File: src/rtl/seven_segment_capture_if.sv
// Multiplexed seven-segment display bus: segment lines plus one-hot digit enables.
// The display driver owns the master side; capture/monitor logic listens on slave.
interface seven_segment_capture_if #(
   parameter int DIGITS = 4
);
   logic [6:0]        seg;
   logic [DIGITS-1:0] an;

   modport master (output seg, output an);
   modport slave  (input  seg, input  an);
endinterface

File: src/rtl/seven_segment_capture.sv
// Recovers BCD digits from a multiplexed seven-segment bus: glitch filter,
// per-digit decode, undecodable-pattern error pulse and once-per-frame pulse.
module seven_segment_capture #(
   parameter int DIGITS        = 4,
   parameter int STABLE_CYCLES = 4
) (
   input  logic                  clk,
   input  logic                  rst_n,
   seven_segment_capture_if.slave bus,
   output logic [4*DIGITS-1:0]   digits,
   output logic [DIGITS-1:0]     digit_valid,
   output logic                  frame_valid,
   output logic                  err
);

   localparam int         W       = DIGITS + 7;
   localparam logic [3:0] CNT_MAX = 4'(STABLE_CYCLES);

   logic [W-1:0]      cur;
   logic [W-1:0]      s_reg;
   logic [3:0]        cnt;
   logic [DIGITS-1:0] seen;

   logic              same;
   logic              cap;
   logic              onehot;
   logic [DIGITS-1:0] an_s;
   logic [6:0]        seg_s;
   logic [4:0]        dec;
   logic [DIGITS-1:0] seen_upd;
   logic              frame_hit;

   // {ok, code}; ok=0 marks a pattern outside the digit set
   function automatic logic [4:0] decode(input logic [6:0] s);
      logic [4:0] r;
      r = 5'h00;
      case (s)
         7'h7E: r = {1'b1, 4'h0};
         7'h30: r = {1'b1, 4'h1};
         7'h6D: r = {1'b1, 4'h2};
         7'h79: r = {1'b1, 4'h3};
         7'h33: r = {1'b1, 4'h4};
         7'h5B: r = {1'b1, 4'h5};
         7'h5F: r = {1'b1, 4'h6};
         7'h70: r = {1'b1, 4'h7};
         7'h7F: r = {1'b1, 4'h8};
         7'h7B: r = {1'b1, 4'h9};
         7'h00: r = {1'b1, 4'hF};
         default: r = 5'h00;
      endcase
      return r;
   endfunction

   assign cur   = {bus.an, bus.seg};
   assign same  = (cur == s_reg);
   // fires only on the STABLE_CYCLES-1 -> STABLE_CYCLES step, so a steady bus captures once
   assign cap   = same && (cnt == CNT_MAX - 4'd1);
   assign an_s  = s_reg[W-1:7];
   assign seg_s = s_reg[6:0];
   assign dec   = decode(seg_s);
   assign onehot    = ($countones(an_s) == 1);
   assign seen_upd  = seen | an_s;
   assign frame_hit = (seen_upd == {DIGITS{1'b1}});

   always_ff @(posedge clk or negedge rst_n) begin
      if (!rst_n) begin
         s_reg       <= '0;
         cnt         <= '0;
         seen        <= '0;
         digits      <= '0;
         digit_valid <= '0;
         frame_valid <= 1'b0;
         err         <= 1'b0;
      end else begin
         s_reg       <= cur;
         frame_valid <= 1'b0;
         err         <= 1'b0;
         if (!same)
            cnt <= '0;
         else if (cnt != CNT_MAX)
            cnt <= cnt + 4'd1;

         // zero or multi-hot enables are inter-digit blanking and are ignored
         if (cap && onehot) begin
            if (dec[4]) begin
               for (int i = 0; i < DIGITS; i++)
                  if (an_s[i]) digits[4*i +: 4] <= dec[3:0];
               digit_valid <= digit_valid | an_s;
               if (frame_hit) begin
                  frame_valid <= 1'b1;
                  seen        <= '0;
               end else begin
                  seen <= seen_upd;
               end
            end else begin
               digit_valid <= digit_valid & ~an_s;
               err         <= 1'b1;
            end
         end
      end
   end

endmodule

File: src/flat_wrapper.sv
// flat-port wrapper written by rule: the top's interface ports become plain ports
module seven_segment_capture_flat 
#(
   parameter int DIGITS        = 4,
   parameter int STABLE_CYCLES = 4
)
  (clk, rst_n, digits, digit_valid, frame_valid, err, bus_seg, bus_an);
  seven_segment_capture_if #(.DIGITS(DIGITS)) bus_i ();
  input  logic clk;
  input  logic rst_n;
  output logic [4*DIGITS-1:0] digits;
  output logic [DIGITS-1:0] digit_valid;
  output logic frame_valid;
  output logic err;
  input wire logic [$bits(bus_i.seg)-1:0] bus_seg;
  input wire logic [$bits(bus_i.an)-1:0] bus_an;
  assign bus_i.seg = bus_seg;
  assign bus_i.an = bus_an;
  seven_segment_capture #(.DIGITS(DIGITS), .STABLE_CYCLES(STABLE_CYCLES)) u_core (.clk(clk), .rst_n(rst_n), .bus(bus_i), .digits(digits), .digit_valid(digit_valid), .frame_valid(frame_valid), .err(err));
endmodule
File: config.mk
export PLATFORM = ihp-sg13g2
export DESIGN_NAME = seven_segment_capture_flat
export DESIGN_NICKNAME = d
export VERILOG_FILES = /design/src/rtl/seven_segment_capture_if.sv /design/src/rtl/seven_segment_capture.sv /design/src/flat_wrapper.sv
export SDC_FILE = /design/constraint.sdc
export NUM_CORES = 1
export LEC_CHECK = 0
export ABC_AREA = 1
export BUFFER_PORTS_ARGS = -buffer_cell sg13g2_buf_2
export CORE_MARGIN = 30
export CORE_UTILIZATION = 55
export CTS_BUF_LIST = sg13g2_buf_8 sg13g2_buf_16
export DETAILED_ROUTE_END_ITERATION = 6
export PLACE_DENSITY = 0.88
export SYNTH_ARGS = -nofsm -noshare
export SYNTH_HDL_FRONTEND = slang
export SYNTH_SLANG_ARGS = --single-unit
File: constraint.sdc
create_clock -name clk -period 1.5 [get_ports clk]
set_input_delay 0.3 -clock clk [delete_from_list [all_inputs] [get_ports clk]]
set_output_delay 0.3 -clock clk [all_outputs]
set_load 0.01 [all_outputs]
==> results of run 1 <==
[cell type report]
| class | count | share of cell area |
|---|---|---|
| Clock buffer | 9 | 0.0500 |
| Timing Repair Buffer | 48 | 0.0979 |
| Sequential cell | 41 | 0.473 |
| Clock inverter | 7 | 0.00898 |
| Multi-Input combinational cell | 160 | 0.346 |
| Inverter | 18 | 0.0239 |
[worst max-delay path: stages (launching register included)]
cell,delay [ns]
dfrbpq_1,0.25
xnor2_1,0.12
nand2_1,0.08
nor2_1,0.07
nand3_1,0.09
buf_1,0.16
nor3_2,0.20
nand2_2,0.14
nand2_1,0.06
nand2_1,0.06
[cell usage in the layout, fill, tap and decap left out]
| cell type | synthesis | layout |
|---|---|---|
| a21oi_1 | 3 | 3 |
| nor2_1 | 19 | 19 |
| buf_1 | 0 | 11 |
| or2_1 | 1 | 1 |
| nand3b_1 | 1 | 1 |
| xor2_1 | 2 | 2 |
| nand4_1 | 2 | 2 |
| xnor2_1 | 12 | 12 |
| and3_1 | 2 | 2 |
| buf_2 | 2 | 37 |
| nor3_2 | 5 | 6 |
| nand2b_1 | 3 | 3 |
| buf_8 | 0 | 9 |
| nor4_1 | 1 | 1 |
| nor2b_1 | 1 | 1 |
| inv_2 | 2 | 2 |
| nor2_2 | 4 | 4 |
| dfrbpq_1 | 41 | 41 |
| o21ai_1 | 6 | 6 |
| inv_1 | 16 | 23 |
| nor3_1 | 6 | 5 |
| nand2_2 | 8 | 8 |
| nand3_1 | 25 | 25 |
| nand2_1 | 59 | 59 |
[cells by family after synthesis]
| family | count (synthesis) | share of synthesized area |
|---|---|---|
| AND/OR/NAND/NOR | 137 | 0.326 |
| flip-flops | 41 | 0.557 |
| AO/OA/AOI/OAI | 9 | 0.0227 |
| buffers and inverters | 21 | 0.0373 |
| XOR/XNOR | 14 | 0.0564 |
[timing repair]
item,4_1_cts,5_1_grt
endpoints found under the hold margin,0,0
endpoints found under the setup margin,0,9
gates resized for setup,0,2
[final timing paths]
kind                                                from  slack (ns)                            end  cells past startpoint
hold reg to reg            u_core.digits[14]$_DFFE_PN0P_        0.29  u_core.digits[14]$_DFFE_PN0P_                      2
setup reg to reg               u_core.s_reg[9]$_DFF_PN0_        0.16   u_core.digits[8]$_DFFE_PN0P_                      9
setup / recovery               u_core.s_reg[9]$_DFF_PN0_        0.16   u_core.digits[8]$_DFFE_PN0P_                      9
min in group asynchronous                          rst_n        0.36      u_core.s_reg[6]$_DFF_PN0_                      1
max in group asynchronous                          rst_n        0.74   u_core.frame_valid$_DFF_PN0_                      3
hold / removal                                 bus_an[3]        0.23     u_core.s_reg[10]$_DFF_PN0_                      1
[power groups by stage]
stage	logic [uW]	clock network, uW	registers (uW)
floorplan	48.0	0	1490
detailed placement	87.4	0	1490
global route	99.5	796	1480
global placement	84.5	0	1490
CTS	88.2	752	1480
finish	88.5	737	1480
[metrics by stage]
stage                     instance area, um^2  instances
after global routing                     4240        283
final                                    4240        283
after global placement                   3980        267
after detailed placement                 3980        267
after CTS                                4230        283
after floorplan                          3600        222
[routing by layer]
| layer | share of wire | vias to the layer above | wire [um] |
|---|---|---|---|
| Metal1 | - | 864 | - |
| Metal5 | 0 | - | 0 |
| Metal3 | 0.45 | 28 | 2800 |
| Metal2 | 0.54 | 672 | 3340 |
| Metal4 | 0.014 | 0 | 90 |
==> results.md, run 1 <==
* Status: finished, final reports clean
* Core Util, Final at 0.663
* Internal Power at 1960 uW
* Pins over their fanout limit at 0
* CTS tree: done
* Starting DRT DRC Count at 116
* Combinational group share of total power at 0.038
* Fmax at 744 MHz
* Number of buffers created by CTS at 9
* Number of synthesis warnings at 1
* CTS max path bufs at 2
* WL per Instance at 22.0 um
* Top cell type's share of synthesized area at 0.557
* GR Layer Usage Metal4 at 0
* RSZ-0062 raised after global routing: no
* Full die area at 0.0199 mm^2
* Initial antenna violation count at 0
* Overall power at 2310 uW
* Post-Syn Instances at 222
* CP startpoint kind: register
* Post-route clock period utilization at 0.897
* Final max-slew violation count at 0
* Area of the core at 0.00640 mm^2
* Synth cell count leaders: 59 x nand2_1, 41 x dfrbpq_1, 25 x nand3_1, 19 x nor2_1, 16 x inv_1
* Leak at 0.157 uW
* Mapped Nets at 235
* Most common cell in the netlist: nand2_1
* Sink Count at 41
* Filler Cell Count at 329
* Max-Cap Viols at 0
* H-tree lvl count at 3
* Via count at 1,564
* Power Density at 544 mW/mm^2
* Drt total wl at 6230 um
* Layer with the highest usage: Metal2
* TAP cells at 0
* Area Overhead vs Synth at 17.8%
* PortBufs at 34
* Clock share of power at 0.319
* Routed Antenna Nets at 0
* Later-pin clock latency in the skew report at 0.17 ns
* Area of the multi-input gates at 0.00147 mm^2
* Min-delay worst type: in2reg
* Dpl hpwl at 4880 um
* Vias per cell at 5.53
* Count of different cell masters after synthesis at 23
* Total grt overflow at 0
* Die W at 141 um
* DR pass1 iterations at 4
* Mapped Avg Cell Area at 16.2 um^2
* Top FF cell, synth: dfrbpq_1
* Largest net degree at the start of global routing at 9
* Seq/Total Area, Yosys at 0.557
* # rows at 21
* Net Sw Frac at 0.151
* Setup_tns at 0 ns
* Reg area at 0.00201 mm^2
* Final hold slack at 0.226 ns
* Post-synth top area cell: dfrbpq_1
* Nets at 291
* Max FFs per register at 16
* CP endpoint kind: register
* Vias in the first global route at 1,631
* Skew final at 0.00213 ns
* Setup slack after layout at 0.155 ns
* Register bit total from synthesis at 41
* Root Driver: buf_8
* First-pass GRT wire length at 10,000 um
* Reg clk slew, reported paths at 0.03 ns
* Tightest Pin Transition at 0.381 ns
* NetSw at 350 uW
* CTS hold repair buffers at 0
* # DRC at 0
* Grt Metal3 use at 0.0724
* CP Class: reg2reg
* Register share of total power at 0.642
* Data required time of the worst path at 1.55 ns
* Area contributors post-synth: dfrbpq_1 56%, nand2_1 12%, nand3_1 6.3%, xnor2_1 4.8%, nor2_1 3.8%
* WP data arrival at 1.39 ns
* Pre-CTS setup slack at 0.0769 ns
* GP Congestion at 0.498
* IO Pins at 35
* Initial Util at 0.563
* Endpoints failing setup at 0
* Min cycle time layout at 1.34 ns
* Peak VDD IR at 3.35 mV
* Worst Path Max Fanout at 6
* Post-CTS setup buffers at 0
* Die H at 141 um
* Slew margin rel. at 0.848
* Ant diodes at 0
* Metal2 Resource Use GR at 0.116
* Total Routing Usage GR at 0.0458
* Fraction of layout cells with a size suffix above 1 at 0.233
* Post-Syn Area at 0.00360 mm^2
* Endpoints failing hold at 0
No activity file was read; power rests on OpenSTA's default activity.
==> inputs of run 2 (changes only) <==
--- a/config.mk
+++ b/config.mk
@@ -8,10 +8,10 @@
 export ABC_AREA = 1
 export BUFFER_PORTS_ARGS = -buffer_cell sg13g2_buf_2
 export CORE_MARGIN = 30
-export CORE_UTILIZATION = 55
+export CORE_UTILIZATION = 50
 export CTS_BUF_LIST = sg13g2_buf_8 sg13g2_buf_16
 export DETAILED_ROUTE_END_ITERATION = 6
-export PLACE_DENSITY = 0.88
+export PLACE_DENSITY = 0.85
 export SYNTH_ARGS = -nofsm -noshare
 export SYNTH_HDL_FRONTEND = slang
 export SYNTH_SLANG_ARGS = --single-unit
==> constraint.sdc (replaced) <==
create_clock -name clk -period 1.1 [get_ports clk]
set_input_delay 0.22 -clock clk [delete_from_list [all_inputs] [get_ports clk]]
set_output_delay 0.22 -clock clk [all_outputs]
set_load 0.01 [all_outputs]
==> run 2 against run 1 <==
Compared with the run above:
- critical path depth is 3 higher
- register-to-register slack worse by 0.31 ns
- clock power is 37% higher
- largest cell class unchanged
- design area is 18% higher
- the run now ends with setup timing unresolved
- critical endpoint unchanged
- count of clock-buffer cells in the layout stayed put
- die area is 5.7% higher
- cell count is 23% higher
- highest routed layer unchanged
- maximum frequency is 7.1% higher
==> results.md, run 2 (same netlist as run 1, synthesis figures left out) <==
* Slew margin rel. at 0.914 (was 0.848)
* Die H at 145 um (was 141 um)
* Hold path startpoint: bus_seg[6] (was bus_an[3])
* WP data arrival at 1.31 ns (was 1.39 ns)
* Via count at 1,905 (was 1,564)
* Reg clk slew, reported paths at 0.03 ns (about the same)
* # DRC at 0 (unchanged)
* Status: complete, but fails checks (was finished, final reports clean)
* RSZ-0062 raised after global routing: yes (was no)
* GP Congestion at 0.501 (was 0.498)
* Routed Antenna Nets at 0 (unchanged)
* Reg-to-reg critical path startpoint: u_core.s_reg[4]$_DFF_PN0_ (was u_core.s_reg[9]$_DFF_PN0_)
* Fraction of layout cells with a size suffix above 1 at 0.347 (was 0.233)
* Power Density at 642 mW/mm^2 (was 544 mW/mm^2)
* Fmax at 796 MHz (was 744 MHz)
* Final max-slew violation count at 0 (unchanged)
* First-pass GRT wire length at 11,800 um (was 10,000 um)
* Ant diodes at 0 (unchanged)
* CP Class: reg2reg (unchanged)
* Net Sw Frac at 0.155 (was 0.151)
* Peak VDD IR at 6.54 mV (was 3.35 mV)
* Endpoints failing setup at 26 (was 0)
* Initial antenna violation count at 0 (unchanged)
* CTS tree: done (unchanged)
* Root Driver: buf_8 (unchanged)
* Pins over their fanout limit at 0 (unchanged)
* Endpoints failing hold at 0 (unchanged)
* Filler Cell Count at 311 (was 329)
* Post-route clock period utilization at 1.14 (was 0.897)
* Sink Count at 41 (unchanged)
* Die W at 145 um (was 141 um)
* RR Endpoint: u_core.digits[8]$_DFFE_PN0P_ (unchanged)
* Dpl hpwl at 5610 um (was 4880 um)
* R2r worst-path depth at 12 (was 9)
* Hold EP: u_core.s_reg[6]$_DFF_PN0_ (was u_core.s_reg[10]$_DFF_PN0_)
* Pre-CTS setup slack at -0.276 ns (was 0.0769 ns)
* Core Util, Final at 0.713 (was 0.663)
* DR pass1 iterations at 4 (unchanged)
* Violated checks: setup timing
* Setup slack after layout at -0.156 ns (was 0.155 ns)
* Starting DRT DRC Count at 144 (was 116)
* WL per Instance at 22.1 um (was 22.0 um)
* Full die area at 0.0210 mm^2 (was 0.0199 mm^2)
* Total grt overflow at 0 (unchanged)
* Nets at 357 (was 291)
* PortBufs at 34 (unchanged)
* CTS hold repair buffers at 0 (unchanged)
* Max-Cap Viols at 0 (unchanged)
* Number of buffers created by CTS at 9 (unchanged)
* Tightest Pin Transition at 0.215 ns (was 0.381 ns)
* Total Routing Usage GR at 0.0494 (was 0.0458)
* Combinational group share of total power at 0.058 (was 0.038)
* Max FFs per register at 16 (unchanged)
* Worst Path Max Fanout at 8 (was 6)
* Hold depth at 1 (unchanged)
* Skew final at 0.00260 ns (was 0.00213 ns)
* Vias per cell at 5.46 (was 5.53)
* Largest net degree at the start of global routing at 9 (unchanged)
* Clock share of power at 0.313 (was 0.319)
* Setup_tns at -3.16 ns (was 0 ns)
* # rows at 22 (was 21)
* Reg2Reg Setup Slack at -0.16 ns (was 0.16 ns)
* Data required time of the worst path at 1.15 ns (was 1.55 ns)
* Commonest non-fill, non-tap cells in the layout: 59 x buf_1, 47 x buf_2, 41 x nand2_1 (was 59 x nand2_1, 41 x dfrbpq_1, 37 x buf_2)
* NetSw at 498 uW (was 350 uW)
* CP startpoint kind: register (unchanged)
* H-tree lvl count at 3 (unchanged)
* IO Pins at 35 (unchanged)
* CP endpoint kind: register (unchanged)
* Initial Util at 0.513 (was 0.563)
* Min-delay worst type: in2reg (unchanged)
* Area of the core at 0.00703 mm^2 (was 0.00640 mm^2)
* Min cycle time layout at 1.26 ns (was 1.34 ns)
* Internal Power at 2720 uW (was 1960 uW)
* Area Overhead vs Synth at 38.9% (was 17.8%)
* TAP cells at 0 (unchanged)
* Drt total wl at 7730 um (was 6230 um)
* Leading cell type in the layout, fill and taps excluded: buf_1 (was nand2_1)
* Later-pin clock latency in the skew report at 0.17 ns (about the same)
* Leak at 0.166 uW (was 0.157 uW)
* Vias in the first global route at 1,864 (was 1,631)
* CTS max path bufs at 2 (unchanged)
* Register share of total power at 0.629 (was 0.642)
run 2: layer usage:
metal / share of wire / global-route usage / vias up / wire [um]
Metal5: 0 / 0 / - / 0
Metal4: 0.051 / 0 / 0 / 391
Metal3: 0.41 / 0.0731 / 50 / 3170
Metal2: 0.54 / 0.131 / 857 / 4160
Metal1: - / - / 998 / -
run 2: power groups by stage:
stage | Clock (uW) | Sequential (uW) | Combinational [uW]
after floorplan | 0 | 2030 | 65.9
after global placement | 0 | 2030 | 147
after detailed placement | 0 | 2030 | 154
after CTS | 1030 | 2020 | 173
after global routing | 1080 | 2020 | 203
final | 1010 | 2020 | 186
run 2: worst max-delay path, stage by stage (launching register included):
cell	delay, ns
dfrbpq_2	0.19
buf_2	0.10
nand3b_1	0.15
nor2_2	0.12
a21oi_2	0.06
nand2_2	0.06
nor2_2	0.04
nand2_2	0.06
buf_8	0.09
buf_16	0.07
nand2_2	0.09
nand2_1	0.06
nand2_1	0.05
run 2: cell type report:
type	count	area (um^2)	share of cell area
repair buffers	114	1050	0.209
inverters	18	109	0.0217
clock inverters	7	38.1	0.00761
flip-flops and latches	41	2020	0.404
clock buffers	9	212	0.0424
multi-input cells	160	1580	0.315
run 2: how the worst max path moves through the flow:
stage | end | slack, ns | cells after the start | startpoint
floorplan | u_core.digits[0]$_DFFE_PN0P_ | 0.0006 | 9 | u_core.s_reg[3]$_DFF_PN0_
global placement | u_core.seen[3]$_DFFE_PN0P_ | -0.12 | 11 | bus_seg[6]
detailed placement | u_core.digits[10]$_DFFE_PN0P_ | -0.28 | 12 | u_core.s_reg[5]$_DFF_PN0_
CTS | u_core.digits[1]$_DFFE_PN0P_ | -0.11 | 12 | u_core.s_reg[5]$_DFF_PN0_
global route | u_core.digits[2]$_DFFE_PN0P_ | -0.25 | 12 | u_core.s_reg[3]$_DFF_PN0_
finish | u_core.digits[8]$_DFFE_PN0P_ | -0.16 | 12 | u_core.s_reg[4]$_DFF_PN0_
run 2: through the flow:
step	area [um^2]	std cells	power, uW	hold WS [ns]
after global routing	5010	349	3310	0.131
after detailed placement	4390	317	2180	0.278
final	5010	349	3210	0.148
after global placement	4380	316	2180	0.274
after floorplan	3610	222	2100	0.252
after CTS	4810	338	3220	0.136
run 2: repair_timing:
action | in CTS | in global routing
setup buffers | 6 | 11
endpoints found under the setup margin | 26 | 28
pin swaps | 10 | 20
resized for setup | 27 | 29
==> inputs of run 3 (changes only) <==
--- a/config.mk
+++ b/config.mk
@@ -6,12 +6,12 @@
 export NUM_CORES = 1
 export LEC_CHECK = 0
 export ABC_AREA = 1
-export BUFFER_PORTS_ARGS = -buffer_cell sg13g2_buf_2
 export CORE_MARGIN = 30
-export CORE_UTILIZATION = 50
+export CORE_UTILIZATION = 55
 export CTS_BUF_LIST = sg13g2_buf_8 sg13g2_buf_16
 export DETAILED_ROUTE_END_ITERATION = 6
-export PLACE_DENSITY = 0.85
+export DONT_BUFFER_PORTS = 1
+export PLACE_DENSITY = 0.82
 export SYNTH_ARGS = -nofsm -noshare
 export SYNTH_HDL_FRONTEND = slang
 export SYNTH_SLANG_ARGS = --single-unit
==> constraint.sdc (replaced) <==
create_clock -name clk -period 1.5 [get_ports clk]
set_input_delay 0.3 -clock clk [delete_from_list [all_inputs] [get_ports clk]]
set_output_delay 0.3 -clock clk [all_outputs]
set_load 0.01 [all_outputs]
==> run 3 against run 2 <==
Compared with the run above:
- the flow now finishes without violations
- sequential power fell by 27%
- setup slack gained 0.32 ns
- routed wire length fell by 22%
- first-iteration DRC count decreased by 47%
- clock power decreased by 25%
- combinational power shrank 70%
- core utilization is 11 points lower
- via count shrank 27%
- maximum frequency decreased by 6.3%
==> results.md, run 3 (same netlist as run 1, synthesis figures left out) <==
* Min-delay worst type: in2reg (unchanged)
* Leak at 0.175 uW (was 0.166 uW)
* WL per Instance at 25.0 um (was 22.1 um)
* Ant diodes at 0 (unchanged)
* H-tree lvl count at 3 (unchanged)
* Fmax at 746 MHz (was 796 MHz)
* Die W at 141 um (was 145 um)
* Dpl cells at 224 (was 317)
* Vias per cell at 5.80 (was 5.46)
* Max-Cap Viols at 0 (unchanged)
* Initial antenna violation count at 0 (unchanged)
* Dpl hpwl at 4470 um (was 5610 um)
* Total grt overflow at 0 (unchanged)
* Reg clk slew, reported paths at 0.03 ns (about the same)
* Status: finished, final reports clean (was complete, but fails checks)
* PortBufs at 0 (was 34)
* CTS hold repair buffers at 0 (unchanged)
* # DRC at 0 (unchanged)
* Sink Count at 41 (unchanged)
* Drt total wl at 6020 um (was 7730 um)
* TAP cells at 0 (unchanged)
* Later-pin clock latency in the skew report at 0.17 ns (about the same)
* Skew final at 0.00410 ns (was 0.00260 ns)
* Tightest Pin Transition at 0.363 ns (was 0.215 ns)
* Commonest non-fill, non-tap cells in the layout: 59 x nand2_1, 41 x dfrbpq_1, 25 x nand3_1 (was 59 x buf_1, 47 x buf_2, 41 x nand2_1)
* Min cycle time layout at 1.34 ns (was 1.26 ns)
* Power Density at 592 mW/mm^2 (was 642 mW/mm^2)
* Area Overhead vs Synth at 7.45% (was 38.9%)
* Setup_tns at 0 ns (was -3.16 ns)
* Final max-slew violation count at 0 (unchanged)
* # rows at 21 (was 22)
* Endpoints failing hold at 0 (unchanged)
* Root Driver: buf_8 (unchanged)
* RSZ-0062 raised after global routing: no (was yes)
* Total Routing Usage GR at 0.0434 (was 0.0494)
* Nets at 249 (was 357)
* GP Congestion at 0.489 (was 0.501)
* Layout Cells excl Fill at 241 (was 349)
* Worst Path Max Fanout at 8 (unchanged)
* Die H at 141 um (was 145 um)
* CTS tree: done (unchanged)
* Area of the core at 0.00640 mm^2 (was 0.00703 mm^2)
* Slew margin rel. at 0.855 (was 0.914)
* Peak VDD IR at 4.82 mV (was 6.54 mV)
* Routed Antenna Nets at 0 (unchanged)
* CP endpoint kind: register (unchanged)
* First-pass GRT wire length at 9270 um (was 11,800 um)
* Vias in the first global route at 1,337 (was 1,864)
* Endpoints failing setup at 0 (was 26)
* Pre-CTS setup slack at 0.0692 ns (was -0.276 ns)
* Pins over their fanout limit at 0 (unchanged)
* CP Class: reg2reg (unchanged)
* CTS max path bufs at 2 (unchanged)
* Starting DRT DRC Count at 77 (was 144)
* Number of buffers created by CTS at 9 (unchanged)
* Initial Util at 0.563 (was 0.513)
* Data required time of the worst path at 1.55 ns (was 1.15 ns)
* Fraction of layout cells with a size suffix above 1 at 0.120 (was 0.347)
* Max FFs per register at 16 (unchanged)
* DR pass1 iterations at 4 (unchanged)
* Leading cell type in the layout, fill and taps excluded: nand2_1 (was buf_1)
* CP startpoint kind: register (unchanged)
* Setup slack after layout at 0.160 ns (was -0.156 ns)
* Largest net degree at the start of global routing at 42 (was 9)
* Via count at 1,397 (was 1,905)
* Full die area at 0.0199 mm^2 (was 0.0210 mm^2)
* WP data arrival at 1.40 ns (was 1.31 ns)
* Number of gates resized after cts at 0 (was 27)
* IO Pins at 35 (unchanged)
* Post-route clock period utilization at 0.894 (was 1.14)
-- run 3: path summary, 6_finish.rpt --
kind	startpoint	end	cells past startpoint	slack (ns)
setup / recovery	u_core.s_reg[1]$_DFF_PN0_	u_core.digits[0]$_DFFE_PN0P_	10	0.16
hold / removal	bus_seg[0]	u_core.s_reg[0]$_DFF_PN0_	0	0.15
setup reg to reg	u_core.s_reg[1]$_DFF_PN0_	u_core.digits[0]$_DFFE_PN0P_	10	0.16
hold reg to reg	u_core.seen[2]$_DFFE_PN0P_	u_core.seen[2]$_DFFE_PN0P_	2	0.29
max in group asynchronous	rst_n	u_core.err$_DFF_PN0_	0	1.24
min in group asynchronous	rst_n	u_core.s_reg[6]$_DFF_PN0_	0	0.23
-- run 3: critical path, stage by stage (launching register included) --
cell	delay, ns
dfrbpq_1	0.24
nand2_1	0.11
nor3_1	0.14
a21oi_1	0.14
nand2_2	0.10
nor2_2	0.05
nand2_2	0.07
buf_1	0.16
nand2_2	0.11
nand2_1	0.06
nand2_1	0.04
-- run 3: power breakdown --
group	switching, uW	internal (uW)	total, uW
sequential	13.3	1470	1480
clock	300	455	754
combinational	31.4	24.3	55.8
total	344	1950	2290
-- run 3: what timing repair did --
item | CTS | global route
setup buffers | 0 | 1
hold endpoints to repair | 0 | 0
endpoints found under the setup margin | 0 | 13
-- run 3: cell type report --
type / count / area [um^2]
multi-input cells: 160 / 1460
clock inverters: 7 / 38.1
flip-flops and latches: 41 / 2010
inverters: 18 / 102
repair buffers: 6 / 50.8
fillers: 345 / 2530
clock buffers: 9 / 212
-- run 3: metal layers --
metal   vias to the layer above  GRT usage  wire length, um
Metal1                      776          -                -
Metal2                      604      0.112             3170
Metal3                       17     0.0669             2780
Metal4                        0          0               67
Metal5                        -          0                0
-- run 3: metrics by stage --
step,cell area (um^2),hold WS (ns),utilization,power [uW]
global placement,3610,0.276,0.563,1550
CTS,3860,0.141,0.603,2310
finish,3870,0.153,0.605,2290
floorplan,3600,0.266,-,1540
global route,3870,0.131,0.605,2350
detailed placement,3610,0.286,0.563,1550
